===== src/rtl/mhd_pkg.sv =====
// Shared types and helpers for the Hamming-distance stream monitor.
package mhd_pkg;

    typedef enum logic [1:0] {
        StIdle,
        StRun,
        StDrain,
        StDone
    } mhd_state_e;

    // Smallest r with 2**r >= n; used to size distance and counter fields.
    function automatic int unsigned clog2(input int unsigned n);
        int unsigned r;
        r = 0;
        while ((64'd1 << r) < 64'(n)) begin
            r = r + 1;
        end
        return r;
    endfunction

endpackage


===== src/rtl/mhd_popcount.sv =====
// Combinational population count of a WIDTH-bit vector.
module mhd_popcount
    import mhd_pkg::*;
#(
    parameter int unsigned WIDTH = 8,
    localparam int unsigned HDW = clog2(WIDTH + 1)
) (
    input  logic [WIDTH-1:0] value,
    output logic [HDW-1:0]   count
);

    always_comb begin
        count = '0;
        for (int unsigned i = 0; i < WIDTH; i++) begin
            count = count + HDW'(value[i]);
        end
    end

endmodule


===== src/rtl/mhd_stream_monitor.sv =====
// Windowed Hamming-distance monitor: compares exact/approximate operand pairs through a
// two-stage pipeline and tracks violations and the worst distance over WIN pairs.
module mhd_stream_monitor
    import mhd_pkg::*;
#(
    parameter int unsigned WIDTH = 8,
    parameter int unsigned WIN = 256,
    localparam int unsigned HDW = clog2(WIDTH + 1),
    localparam int unsigned CNTW = clog2(WIN + 1)
) (
    input  logic             clk,
    input  logic             rst,
    input  logic             start,
    input  logic             abort,
    input  logic [HDW-1:0]   thr,
    input  logic [CNTW-1:0]  err_lim,
    input  logic             in_valid,
    output logic             in_ready,
    input  logic [WIDTH-1:0] a,
    input  logic [WIDTH-1:0] b,
    output logic             hd_valid,
    output logic [HDW-1:0]   hd,
    output logic             viol,
    output logic [CNTW-1:0]  viol_cnt,
    output logic [HDW-1:0]   max_hd,
    output logic             done,
    output logic             fail
);

    mhd_state_e      state_q, state_d;
    logic [CNTW-1:0] acc_q;
    logic [HDW-1:0]  thr_q;
    logic [CNTW-1:0] err_lim_q;
    logic [WIDTH-1:0] s1_q;
    logic            s1_valid_q;
    logic [HDW-1:0]  hd_q;
    logic            s2_valid_q;
    logic [CNTW-1:0] viol_cnt_q;
    logic [HDW-1:0]  max_hd_q;
    logic            fail_q;
    logic [HDW-1:0]  pop_count;

    logic accept;
    logic start_ok;
    logic last_accept;

    assign in_ready    = (state_q == StRun);
    assign accept      = in_valid & in_ready;
    assign start_ok    = start & ~abort & ((state_q == StIdle) | (state_q == StDone));
    assign last_accept = accept & (acc_q == CNTW'(WIN - 1));

    always_comb begin
        state_d = state_q;
        if (abort) begin
            state_d = StIdle;
        end else begin
            case (state_q)
                StIdle:  if (start) state_d = StRun;
                StRun:   if (last_accept) state_d = StDrain;
                StDrain: if (!s1_valid_q && !s2_valid_q) state_d = StDone;
                StDone:  if (start) state_d = StRun;
                default: state_d = StIdle;
            endcase
        end
    end

    always_ff @(posedge clk or posedge rst) begin
        if (rst) begin
            state_q <= StIdle;
        end else begin
            state_q <= state_d;
        end
    end

    mhd_popcount #(
        .WIDTH (WIDTH)
    ) u_popcount (
        .value (s1_q),
        .count (pop_count)
    );

    // Abort flushes both stages so nothing in flight reaches the outputs.
    always_ff @(posedge clk or posedge rst) begin
        if (rst) begin
            s1_q       <= '0;
            s1_valid_q <= 1'b0;
            hd_q       <= '0;
            s2_valid_q <= 1'b0;
        end else begin
            s1_valid_q <= accept & ~abort;
            s2_valid_q <= s1_valid_q & ~abort;
            if (accept) s1_q <= a ^ b;
            if (s1_valid_q) hd_q <= pop_count;
        end
    end

    assign hd_valid = s2_valid_q;
    assign hd       = hd_q;
    assign viol     = s2_valid_q & (hd_q > thr_q);

    always_ff @(posedge clk or posedge rst) begin
        if (rst) begin
            acc_q      <= '0;
            thr_q      <= '0;
            err_lim_q  <= '0;
            viol_cnt_q <= '0;
            max_hd_q   <= '0;
            fail_q     <= 1'b0;
        end else if (start_ok) begin
            acc_q      <= '0;
            thr_q      <= thr;
            err_lim_q  <= err_lim;
            viol_cnt_q <= '0;
            max_hd_q   <= '0;
            fail_q     <= 1'b0;
        end else begin
            if (accept) acc_q <= acc_q + CNTW'(1);
            if (viol && (viol_cnt_q != '1)) viol_cnt_q <= viol_cnt_q + CNTW'(1);
            if (hd_valid && (hd_q > max_hd_q)) max_hd_q <= hd_q;
            // Pipeline is empty on this edge, so the count is final.
            if ((state_q == StDrain) && (state_d == StDone)) fail_q <= viol_cnt_q > err_lim_q;
        end
    end

    assign viol_cnt = viol_cnt_q;
    assign max_hd   = max_hd_q;
    assign done     = (state_q == StDone);
    assign fail     = fail_q & done;

endmodule


===== config.mk =====
export PLATFORM = ihp-sg13g2
export DESIGN_NAME = mhd_stream_monitor
export DESIGN_NICKNAME = d
export VERILOG_FILES = /design/src/rtl/mhd_pkg.sv /design/src/rtl/mhd_popcount.sv /design/src/rtl/mhd_stream_monitor.sv
export SDC_FILE = /design/constraint.sdc
export NUM_CORES = 1
export LEC_CHECK = 0
export BUFFER_PORTS_ARGS = -buffer_cell sg13g2_buf_4
export CORE_MARGIN = 22
export CORE_UTILIZATION = 51
export CTS_BUF_LIST = sg13g2_buf_16
export DETAILED_ROUTE_END_ITERATION = 8
export PLACE_DENSITY = 0.76
export SLEW_MARGIN = 20
export SYNTH_ARGS = -nofsm -noshare
export SYNTH_HDL_FRONTEND = slang
export SYNTH_SLANG_ARGS = --single-unit

===== constraint.sdc =====
create_clock -name clk -period 1.32 [get_ports clk]
set_clock_uncertainty 0.05 [all_clocks]
set_input_delay 0.198 -clock clk [delete_from_list [all_inputs] [get_ports clk]]
set_output_delay 0.198 -clock clk [all_outputs]
set_load 0.05 [all_outputs]

Word-level counts from Yosys, hierarchy flattened
Index checks and enable logic that the tools add are counted.
{ "op_classes": {"n_eq_ne": 6, "reduce_logical": 12, "add_sub_neg": 9, "n_bitwise": 11, "n_lt_le_gt_ge": 3, "mux": 13} }
{ "ops": {"columns": ["op", "count"], "rows": [
  ["9-bit two-way mux", 4],
  ["4-bit by 1-bit adder with 4-bit output", 6],
  ["9-bit by 1-bit adder with 9-bit output (second input constant)", 2],
  ["9-bit by 8-bit equality test with 1-bit output (second input constant)", 1],
  ["9-bit greater-than comparator", 1],
  ["9-bit inequality test (second input constant)", 1],
  ["1-bit bitwise AND", 8],
  ["4-bit greater-than comparator", 2],
  ["2-bit two-way mux", 4],
  ["4-bit two-way mux", 2],
  ["2-bit nonzero test", 4],
  ["8-bit XOR", 1],
  ["2-bit equality test (second input constant)", 3],
  ["2-bit one-hot mux with 3 select lines", 1],
  ["1-bit logical AND", 4],
  ["1-bit by 1-bit adder with 2-bit output", 1],
  ["2-bit by 1-bit equality test with 1-bit output (second input constant)", 1],
  ["1-bit logical NOT", 2],
  ["2-bit logical NOT", 1],
  ["1-bit two-way mux", 2],
  ["2-bit OR reduction", 1],
  ["1-bit NOT", 1],
  ["1-bit OR", 1]
]} }
{ "word_totals": {"ff_bits": 52, "output_inout_bits": 22, "wordCells": 65} }

Depth between registers and ports, before layout
Gate-level depths: netlist of run 1.
{ "depth": {"word_depth": 10, "mapped_depth": 7, "ltp_nobuf": 6} }

Modules after synthesis
Synthesis of run 1 repeated with hierarchy kept, for this count alone.
{ "hier_totals": {"hier_cells": 295, "area_unflattened_um2": 4989.5} }
{ "by_module_without_submodules": {"columns": ["module", "area_per_inst_um2", "cells_per_inst", "seq_area_each_um2", "n_inst"], "rows": [
  ["mhd_stream_monitor", 4559.5, 256, 2547.4, 1],
  ["mhd_popcount", 429.9, 39, 0.0, 1]
]} }

Worst setup path after synthesis of run 1
Ideal clock, no wire load.
{ "synth_timing": {"path_kind": "register to register", "startpoint": "reg state_q[0]", "endpoint": "reg viol_cnt_q[8], in the netlist viol_cnt[8]", "setup_time_ns": 0.127, "slack_ns": -0.006, "arrival_time_ns": 1.149, "t_required_ns": 1.143, "path_stages_with_launch": 7, "path_cell_list": "dfrbpq_1 -> inv_1 -> nor2_1 -> nor4_1 -> buf_2 -> buf_1 -> a21oi_1"} }
{ "synth_between": {"elab_chain_cells": 4, "elab_cells_between_ends": 6, "classes_between": "eq/ne (1); mux (1); bitwise (2); reduce/logical (2)"} }
{ "synth_rtl": {"columns": ["element", "line", "rtl"], "rows": [
  ["start, declared", "mhd_stream_monitor.sv:30", "mhd_state_e state_q, state_d;"],
  ["start signal, assigned", "mhd_stream_monitor.sv:69", "state_q <= StIdle;"],
  ["start signal, assigned", "mhd_stream_monitor.sv:71", "state_q <= state_d;"],
  ["2-bit equality test or 2-bit logical NOT (tied branches)", "mhd_stream_monitor.sv:49", "assign start_ok = start & ~abort & ((state_q == StIdle) | (state_q == StDone));"],
  ["1-bit OR *", "mhd_stream_monitor.sv:49", null],
  ["1-bit bitwise AND *", "mhd_stream_monitor.sv:49", null],
  ["9-bit two-way mux or 2-bit nonzero test (tied branches)", null, null],
  ["end signal, assigned", "mhd_stream_monitor.sv:118", "if (viol && (viol_cnt_q != '1)) viol_cnt_q <= viol_cnt_q + CNTW'(1);"],
  ["end, declared", "mhd_stream_monitor.sv:38", "logic [CNTW-1:0] viol_cnt_q;"]
]} }
Every way passes the cells marked *; elsewhere a longest branch is shown, timed or not.
A chain may end at the register's enable or synchronous reset.

Final worst setup path of run 1
{ "layout_timing": {"startpoint": "reg thr_q[0]", "endpoint": "out viol"} }
{ "layout_between": {"elab_chain_cells": 2} }
{ "layout_rtl": {"columns": ["element", "line", "rtl"], "rows": [
  ["start, declared", "mhd_stream_monitor.sv:32", "logic [HDW-1:0] thr_q;"],
  ["start signal, assigned", "mhd_stream_monitor.sv:111", "thr_q <= thr;"],
  ["4-bit greater-than comparator", "mhd_stream_monitor.sv:99", "assign viol = s2_valid_q & (hd_q > thr_q);"],
  ["1-bit bitwise AND", "mhd_stream_monitor.sv:99", null],
  ["end, declared", "mhd_stream_monitor.sv:23", "output logic viol,"]
]} }
Every way passes these cells.

==> results of run 1 <==
synthesized netlist by cell type:
library cell,count,area share [%]
buf_2,2,0.34
and4_1,6,1.6
a21o_1,6,1.4
and2_1,10,1.7
buf_8,3,1.3
nand4_1,5,1.0
inv_1,22,2.3
buf_1,4,0.55
buf_4,2,0.55
nor3_1,9,1.5
dfrbpq_1,52,48
nand2b_1,9,1.5
or3_1,1,0.24
nor2_1,41,5.6
a21oi_1,22,3.8
and3_1,1,0.24
nand3_1,9,1.5
xnor2_1,18,4.9
mux2_1,16,5.5
o21ai_1,31,5.3
xor2_1,6,1.6
a22oi_1,3,0.61
nor4_1,5,1.0
nand3b_1,5,1.2
nand2_1,21,2.9
a221oi_1,9,2.5
nor2b_1,5,0.86
nor2_2,1,0.21
how the worst max path moves through the flow:
stage | from | to | slack (ns)
6_report | thr_q[0]$_DFFE_PP0P_ | viol | -0.07
5_1_grt | thr_q[0]$_DFFE_PP0P_ | viol | -0.17
4_1_cts | thr_q[0]$_DFFE_PP0P_ | viol | -0.005
3_5_place_dp | s1_q[2]$_DFFE_PP0P_ | hd[2]$_DFFE_PP0P_ | 0.04
3_3_place_gp | s1_q[2]$_DFFE_PP0P_ | hd[2]$_DFFE_PP0P_ | 0.08
2_1_floorplan | hd[0]$_DFFE_PP0P_ | viol | 0.03
report_power, final:
group	switching, mW	total, mW	internal [mW]
clock network	0.459	1.46	1.00
registers	0.133	2.54	2.41
logic	0.566	1.04	0.478
total	1.16	5.05	3.89
metal layers:
layer	track usage (%)	vias to the layer above	routed length, um
Metal3	9.94	58	4430
Metal1	-	1371	-
Metal4	0	0	231
Metal5	0	-	0
Metal2	18.2	1178	5710
cell type report:
cell class	count	area (sq um)
Clock inverter	4	21.8
Clock buffer	9	408
Sequential cell	52	2550
Fill cell	476	3130
Timing Repair Buffer	100	1210
Multi-Input combinational cell	239	2550
Inverter	22	123
timing repair:
item                       4_1_cts  5_1_grt
setup buffers                    9        1
setup endpoints to repair        1       19
resized for setup                1       22
hold buffers                     0        0
pin swaps                        4        9
sequential cells by signal, indices dropped and copies added (netlist names):
name,flops
hd,4
thr_q,4
s1_q,8
s1_valid_q,1
err_lim_q,9
fail_q,1
acc_q,9
hd_valid,1
viol_cnt,9
state_q,2
max_hd,4
kinds of logic (layout without fill, tap and decap cells):
family	after synthesis	after routing	share of synthesized area (%)
xor gates and xnor gates	24	24	6.57
DFF	52	52	48.1
and+or+nand+nor	128	128	21.3
AOI/OAI and AO/OA	71	71	13.6
buffers and inverters	33	135	5.03
muxes	16	16	5.48
==> impl_metrics.env, run 1 <==
export IMPL_crit_slowest_cell="o21ai_1"
export IMPL_outcome="finished with violations"
export IMPL_worstSetupPathType="reg2out"
export IMPL_fin_util_pct=68.7
export IMPL_numCtsBuffers=9
export IMPL_rows=26
export IMPL_clockRootBuffer="buf_16"
export IMPL_synth_seq_cells=52
export IMPL_dp_hpwl_um=7980
export IMPL_ys_warn_count=1
export IMPL_clockBufferDepth=2
export IMPL_fp_dieArea_sq_um=21300
export IMPL_fin_crit_sh_pct=105
export IMPL_finalSetupViolCount=2
export IMPL_numClockSinks=52
export IMPL_insertedDiodeCount=0
export IMPL_layout_drive_gt1_share_pct=22.8
export IMPL_yosysSeqAreaShare_pct=48.1
export IMPL_fin_tns_setup_ns=-0.0807
export IMPL_fin_crit_ns=1.39
export IMPL_p_total_mw=5.05
export IMPL_synthCells=324
export IMPL_grt_ovfl_total=0
export IMPL_min_from="abort"
export IMPL_failed_checks="setup timing"
export IMPL_start_kind="register"
export IMPL_synth_area_sq_um=5300
export IMPL_cap_violations=0
export IMPL_p_leak_nw=248
export IMPL_powerDensity_nw_per_um2=734
export IMPL_place_gp_congestion=0.533
export IMPL_fin_cells=426
export IMPL_min_path_type="in2reg"
export IMPL_wl_per_cell_um=24.4
export IMPL_postRouteAntennaNets=0
export IMPL_clk_pin_slew_ns=0.02
export IMPL_die_h_um=146
export IMPL_r2r_start="thr_q[0]$_DFFE_PP0P_"
export IMPL_design_area_sq_um=6870
export IMPL_wl_um=10400
export IMPL_antenna_found_initial=0
export IMPL_max_slew_margin_pct=91.1
export IMPL_drt_pass1_iterations=4
export IMPL_max_freq_mhz=720
export IMPL_coreArea_sq_um=10000
export IMPL_grt_pass1_vias=2614
export IMPL_min_to="state_q[1]$_DFF_PP0_"
export IMPL_reg2regPathDepth=9
export IMPL_ir_worst_vdd_mv=8.23
export IMPL_final_max_slew_violation_count=0
export IMPL_htree_num_levels=3
export IMPL_worstPathCellList="nand2b_1 -> a21oi_2 -> o21ai_1 -> a21oi_2 -> o21ai_1 -> inv_2 -> buf_8"
export IMPL_arrival_ns=1.14
export IMPL_reg2reg_slack_ns=-0.01
export IMPL_grt_pass1_wl_um=16600
export IMPL_layout_commonest_cell="buf_4"
export IMPL_grt_max_degree=9
export IMPL_port_buffers=55
export IMPL_start_util_pct=53.0
export IMPL_vias=2607
export IMPL_fin_ws_ns=-0.0680
export IMPL_path_buf_inv=2
export IMPL_final_cell_mix="buf_4, dfrbpq_1, nor2_1, o21ai_1, buf_1"
export IMPL_drc=0
export IMPL_cp_max_fo=4
export IMPL_cts_tree="built"
export IMPL_required_ns=1.07
export IMPL_nWellTaps=0
export IMPL_r2r_end="viol_cnt[3]$_DFFE_PP0P_"
export IMPL_placed_cells=404
export IMPL_die_w_um=146
export IMPL_cp_end_kind="primary output"
export IMPL_grt_use_total_pct=6.78
export IMPL_post_place_ws_ns=0.0416
export IMPL_syn_nets=358
export IMPL_dpl_cell_area_sq_um=6270
export IMPL_drt_iter0_drc=157
export IMPL_avgSynthCellArea_sq_um=16.4
export IMPL_rsz0062_at_grt="true"
export IMPL_insertion_delay_ns=0.16
export IMPL_viasPerCell=6.12
export IMPL_path_depth=7
export IMPL_path_delay_family="compound AO/OA/AOI/OAI gates"
export IMPL_drv_fanout=0
export IMPL_nets=458
export IMPL_synth_distinct_cells=28
export IMPL_whs_path_depth=2
export IMPL_worstMarginPinSlew_ns=0.223
export IMPL_cp_slowest_stage_delay_ns=0.20
export IMPL_hold_viol=0
export IMPL_timing_hold_ws_ns=0.138
export IMPL_ios=56
export IMPL_area_growth_pct=29.7
Power figures use the tool's default switching activity.
==> run 2: changes to the inputs <==
--- a/config.mk
+++ b/config.mk
@@ -7,10 +7,10 @@
 export LEC_CHECK = 0
 export BUFFER_PORTS_ARGS = -buffer_cell sg13g2_buf_4
 export CORE_MARGIN = 22
-export CORE_UTILIZATION = 51
+export CORE_UTILIZATION = 35
 export CTS_BUF_LIST = sg13g2_buf_16
 export DETAILED_ROUTE_END_ITERATION = 8
-export PLACE_DENSITY = 0.76
+export PLACE_DENSITY = 0.55
 export SLEW_MARGIN = 20
 export SYNTH_ARGS = -nofsm -noshare
 export SYNTH_HDL_FRONTEND = slang
==> run 2 against run 1 <==
Compared with the run above: count of clock-buffer cells in the layout unchanged; largest cell class is now flip-flops and latches; fmax up 1.5%; critical path type unchanged; final cell count did not move; worst setup slack improved by 0.021 ns; the run still ends with setup timing unresolved.
==> impl_metrics.env, run 2 (synthesis gave the netlist of run 1 again) <==
export IMPL_outcome="finished with violations"
export IMPL_failed_checks="setup timing"
export IMPL_grt_pass1_vias=2623
export IMPL_htree_num_levels=3
export IMPL_switching_power_mw=1.12
export IMPL_required_ns=1.07
export IMPL_cp_slowest_stage_delay_ns=0.18
export IMPL_layout_drive_gt1_share_pct=21.4
export IMPL_hold_viol=0
export IMPL_drv_fanout=0
export IMPL_wl_um=9970
export IMPL_cts_tree="built"
export IMPL_arrival_ns=1.12
export IMPL_dpl_cell_area_sq_um=6250
export IMPL_ios=56
export IMPL_fin_cells=426
export IMPL_grt_pass1_wl_um=15800
export IMPL_worstSetupPathType="reg2out"
export IMPL_p_leak_nw=546
export IMPL_insertedDiodeCount=0
export IMPL_final_cell_mix="buf_4, dfrbpq_1, nor2_1, buf_1, o21ai_1"
export IMPL_ir_worst_vdd_mv=6.65
export IMPL_fin_tns_setup_ns=-0.0646
export IMPL_finalSetupViolCount=2
export IMPL_antenna_found_initial=0
export IMPL_drt_iter0_drc=91
export IMPL_fp_dieArea_sq_um=27900
export IMPL_min_path_type="in2reg"
export IMPL_drc=0
export IMPL_crit_slowest_cell="dfrbpq_2"
export IMPL_powerDensity_nw_per_um2=731
export IMPL_clockRootBuffer="buf_16"
export IMPL_area_growth_pct=29.0
export IMPL_postRouteAntennaNets=0
export IMPL_internal_power_mw=3.88
export IMPL_cp_end_kind="primary output"
export IMPL_p_sw_share_pct=22.4
export IMPL_viasPerCell=5.96
export IMPL_nWellTaps=0
export IMPL_die_w_um=167
export IMPL_start_util_pct=35.7
export IMPL_rows=32
export IMPL_numCtsBuffers=9
export IMPL_fin_ws_ns=-0.0474
export IMPL_clock_power_share_pct=29.0
export IMPL_fin_crit_ns=1.37
export IMPL_holdBufCountCts=0
export IMPL_rsz0062_at_grt="true"
export IMPL_p_total_mw=4.99
export IMPL_max_slew_margin_pct=91.8
export IMPL_reg2reg_slack_ns=-0.02
export IMPL_die_h_um=167
export IMPL_design_area_sq_um=6830
export IMPL_layout_commonest_cell="buf_4"
export IMPL_grt_use_total_pct=4.86
export IMPL_port_buffers=55
export IMPL_placed_cells=402
export IMPL_dp_hpwl_um=7810
export IMPL_wl_per_cell_um=23.4
export IMPL_start_kind="register"
export IMPL_max_freq_mhz=731
export IMPL_clk_pin_slew_ns=0.03
export IMPL_cp_max_fo=3
export IMPL_nets=458
export IMPL_combPwrFrac_pct=20.2
export IMPL_worstMarginPinSlew_ns=0.207
export IMPL_cap_violations=0
export IMPL_grt_max_degree=9
export IMPL_coreArea_sq_um=14900
export IMPL_grt_ovfl_total=0
export IMPL_worstPathCellList="nand2b_1 -> a21oi_1 -> o21ai_1 -> a21oi_2 -> o21ai_1 -> inv_2 -> buf_8"
export IMPL_insertion_delay_ns=0.17
export IMPL_vias=2540
export IMPL_numClockSinks=52
export IMPL_drt_pass1_iterations=4
export IMPL_crit_path_frequent_cell="o21ai_1"
export IMPL_place_gp_congestion=0.514
export IMPL_clockBufferDepth=2
export IMPL_final_max_slew_violation_count=0
export IMPL_fin_crit_sh_pct=104
export IMPL_power_frac_seq_pct=50.8
## run 2: cell count changes in the layout (fill, tap and decap cells not counted), moves of 2 or more
cell      before  now
buf_1         29   33
dfrbpq_1      49   47
a21oi_2        4    2
a21oi_1       18   20
buf_2         12    8
dfrbpq_2       3    5
## run 2: cell type report
cell class | count | area [sq um]
fillers | 884 | 8030
flip-flops and latches | 52 | 2560
multi-input cells | 239 | 2530
repair buffers | 100 | 1200
clock buffers | 9 | 408
inverters | 22 | 123
clock inverters | 4 | 21.8
## run 2: final timing paths
check	from	end	depth (start not counted)
hold reg to reg	s1_q[0]$_DFFE_PP0P_	s1_q[0]$_DFFE_PP0P_	2
setup reg to reg	thr_q[0]$_DFFE_PP0P_	viol_cnt[3]$_DFFE_PP0P_	10
setup / recovery	thr_q[0]$_DFFE_PP0P_	viol	7
min in group asynchronous	rst	s1_q[3]$_DFFE_PP0P_	2
hold / removal	abort	hd_valid$_DFF_PP0_	2
max in group asynchronous	rst	hd[0]$_DFFE_PP0P_	4
## run 2: per-layer routing
layer / vias up / routed length [um] / GRT usage [%]
Metal5: - / 0 / 0
Metal4: 0 / 94 / 0
Metal3: 27 / 4720 / 8.03
Metal2: 1138 / 5150 / 11.8
Metal1: 1375 / - / -
## run 2: power groups by stage
stage               Sequential, mW  Combinational (mW)  Clock (mW)
global placement              2.54               0.957           0
CTS                           2.53               0.976        1.47
detailed placement            2.54               0.959           0
finish                        2.54                1.01        1.45
floorplan                     2.63               0.582           0
global route                  2.56                1.10        1.53
## run 2: what timing repair did
item / in CTS / in global routing
gates resized for setup: 1 / 18
pin swaps: 4 / 6
setup buffers: 9 / 3
gates cloned: 0 / 0
setup endpoints to repair: 1 / 18
## run 2: worst max-delay path, delay by kind of cell, from the launching register on
| kind | cells | cell delay [ns] |
|---|---|---|
| compound gates | 4 | 0.53 |
| flops | 1 | 0.18 |
| buf+inv | 2 | 0.15 |
| simple gates | 1 | 0.08 |
## run 2: through the flow
step / setup WS, ns / utilization (%) / hold slack (ns)
floorplan: 0.0286 / - / 0.201
global placement: 0.0641 / 42.1 / 0.256
detailed placement: 0.0454 / 42.1 / 0.250
CTS: -0.00134 / 45.4 / 0.123
global route: -0.155 / 46.0 / 0.117
finish: -0.0474 / 46.0 / 0.135
==> run 3: changes to the inputs <==
--- a/config.mk
+++ b/config.mk
@@ -5,6 +5,7 @@
 export SDC_FILE = /design/constraint.sdc
 export NUM_CORES = 1
 export LEC_CHECK = 0
+export ABC_AREA = 1
 export BUFFER_PORTS_ARGS = -buffer_cell sg13g2_buf_4
 export CORE_MARGIN = 22
 export CORE_UTILIZATION = 35
==> run 3 against run 2 <==
Compared with the run above: worst setup slack gained 0.00081 ns; largest power group unchanged; total power shrank 2.5%; the run still ends with setup timing unresolved; clock power is essentially flat; cell area shrank 4.4%; critical path depth grew 8; global-route usage shrank 0.12 points; largest cell class unchanged; utilization grew 3.4 points; count of clock-buffer cells in the layout is the same.
==> impl_metrics.env, run 3 <==
export IMPL_outcome="finished with violations"
export IMPL_failed_checks="setup timing"
export IMPL_crit_start="s1_q[0]$_DFFE_PP0P_"
export IMPL_r2r_start="s1_q[0]$_DFFE_PP0P_"
export IMPL_place_gp_congestion=0.524
export IMPL_max_slew_margin_pct=85.5
export IMPL_synthCells=314
export IMPL_antenna_found_initial=0
export IMPL_avgSynthCellArea_sq_um=15.3
export IMPL_fin_crit_ns=1.37
export IMPL_hold_viol=0
export IMPL_clockRootBuffer="buf_16"
export IMPL_synthTopCellsByArea="dfrbpq_1, nand2_1, o21ai_1"
export IMPL_fin_util_pct=49.4
export IMPL_powerDensity_nw_per_um2=745
export IMPL_viasPerCell=5.28
export IMPL_timing_hold_ws_ns=0.136
export IMPL_reg2regPathDepth=15
export IMPL_port_buffers=55
export IMPL_insertion_delay_ns=0.16
export IMPL_grt_use_total_pct=4.74
export IMPL_rows=30
export IMPL_internal_power_mw=3.81
export IMPL_holdBufCountCts=0
export IMPL_clock_power_share_pct=30.3
export IMPL_yosysSeqAreaShare_pct=53.0
export IMPL_synth_common_cells="dfrbpq_1, inv_1, nand2_1"
export IMPL_numClockSinks=52
export IMPL_arrival_ns=1.36
export IMPL_cts_tree="built"
export IMPL_numCtsBuffers=9
export IMPL_combPwrFrac_pct=17.8
export IMPL_power_frac_seq_pct=52.0
export IMPL_clk_pin_slew_ns=0.02
export IMPL_final_max_slew_violation_count=0
export IMPL_drc=0
export IMPL_synth_distinct_cells=26
export IMPL_die_w_um=161
export IMPL_synth_area_sq_um=4800
export IMPL_worstPathCellList="nand2_2 -> nand3_1 -> nand3_1 -> nand2_1 -> nand2_2 -> nand2_2 -> nand2_2 -> nand2_2 -> nand2_2 -> a21oi_2 -> nor2b_1 -> nor2b_1 -> nor2_1 -> nor2b_1 -> nor2b_1"
export IMPL_area_growth_pct=36.0
export IMPL_htree_num_levels=3
export IMPL_crit_path_frequent_cell="nand2_2"
export IMPL_required_ns=1.32
export IMPL_regArea_sq_um=2570
export IMPL_ir_worst_vdd_mv=6.40
export IMPL_rsz0062_at_grt="true"
export IMPL_dp_hpwl_um=7170
export IMPL_drt_pass1_iterations=4
export IMPL_path_delay_family="simple AND/OR/NAND/NOR gates"
export IMPL_grt_ovfl_total=0
export IMPL_worstMarginPinSlew_ns=0.363
export IMPL_synth_top_cell_area_share_pct=53.0
export IMPL_fin_ws_ns=-0.0466
export IMPL_p_total_mw=4.87
export IMPL_cap_violations=0
export IMPL_path_buf_inv=0
export IMPL_layout_drive_gt1_share_pct=33.4
export IMPL_synthFlopType="dfrbpq_1"
export IMPL_start_util_pct=36.3
export IMPL_die_h_um=161
export IMPL_coreArea_sq_um=13200
export IMPL_nWellTaps=0
export IMPL_crit_slowest_cell="dfrbpq_2"
export IMPL_cp_slowest_stage_delay_ns=0.20
export IMPL_fin_crit_sh_pct=104
export IMPL_ios=56
export IMPL_drv_fanout=0
export IMPL_wl_um=9030
export IMPL_min_path_type="in2reg"
export IMPL_vias=2259
export IMPL_insertedDiodeCount=0
export IMPL_multiInputGateArea_sq_um=2040
export IMPL_grt_max_degree=9
export IMPL_p_leak_nw=455
export IMPL_cp_end_kind="register"
export IMPL_post_place_ws_ns=-0.0657
export IMPL_p_sw_share_pct=21.8
export IMPL_whs_path_depth=2
export IMPL_worstSetupPathType="reg2reg"
export IMPL_grt_pass1_vias=2404
export IMPL_path_depth=15
export IMPL_switching_power_mw=1.06
export IMPL_synth_top_cell_by_area="dfrbpq_1"
export IMPL_syn_nets=348
export IMPL_min_from="abort"
export IMPL_nFillCells=811
export IMPL_finalSetupViolCount=2
export IMPL_fp_dieArea_sq_um=26000
export IMPL_clockBufferDepth=2
export IMPL_drt_iter0_drc=73
export IMPL_ys_warn_count=1
export IMPL_cp_max_fo=4
export IMPL_postRouteAntennaNets=0
export IMPL_synth_seq_cells=52
export IMPL_final_cell_mix="buf_4, inv_1, buf_1, dfrbpq_1, nand2_1"
export IMPL_layout_commonest_cell="buf_4"
export IMPL_yosysMostFrequentCell="dfrbpq_1"
export IMPL_grt_pass1_wl_um=14100
export IMPL_max_freq_mhz=732
export IMPL_nets=458
export IMPL_start_kind="register"
export IMPL_wl_per_cell_um=21.1
[run 3: layout make-up]
cell class                      instances  area share [%]
Sequential cell                        52            39.3
Multi-Input combinational cell        205            31.3
Timing Repair Buffer                  104            17.9
Clock buffer                            9            6.25
Inverter                               52            4.80
Clock inverter                          6           0.500
[run 3: timing repair]
item | in CTS | in global routing
cloned | 0 | 0
setup buffers | 4 | 11
pin swaps | 7 | 14
setup endpoints to repair | 3 | 24
gates resized for setup | 8 | 25
[run 3: metal layers]
layer | vias to the layer above | track usage, % | routed length [um]
Metal4 | 0 | 0 | 138
Metal2 | 948 | 11.5 | 4870
Metal3 | 34 | 7.82 | 4020
Metal5 | - | 0 | 0
Metal1 | 1277 | - | -
[run 3: kinds of logic after synthesis]
kind of cell,after synthesis,synth area share [%]
and+or+nand+nor,127,22.7
AOI/OAI and AO/OA,63,12.6
muxes,4,1.51
DFF,52,53.0
xor gates and xnor gates,11,3.32
buffers and inverters,57,6.80
[run 3: power groups by stage]
stage | Clock (mW) | Sequential, mW | Combinational (mW)
after floorplan | 0 | 2.62 | 0.466
after global placement | 0 | 2.54 | 0.805
after detailed placement | 0 | 2.54 | 0.817
after CTS | 1.50 | 2.53 | 0.852
after global routing | 1.55 | 2.55 | 0.959
final | 1.47 | 2.53 | 0.866
[run 3: per-stage QoR]
stage                     cells  area, sq um  TNS (ns)
final                       428         6530   -0.0650
after global routing        428         6530     -1.03
after CTS                   418         6370   -0.0305
after detailed placement    399         5880   -0.0661
after global placement      399         5880         0
after floorplan             314         4850    -0.448
[run 3: path summary, 6_finish.rpt]
check	slack, ns	endpoint
min in group asynchronous	0.23	err_lim_q[5]$_DFFE_PP0P_
hold / removal	0.14	state_q[0]$_DFF_PP0_
setup / recovery	-0.05	hd[2]$_DFFE_PP0P_
setup reg to reg	-0.05	hd[2]$_DFFE_PP0P_
hold reg to reg	0.24	s1_q[5]$_DFFE_PP0P_
max in group asynchronous	0.65	fail_q$_DFFE_PP0P_
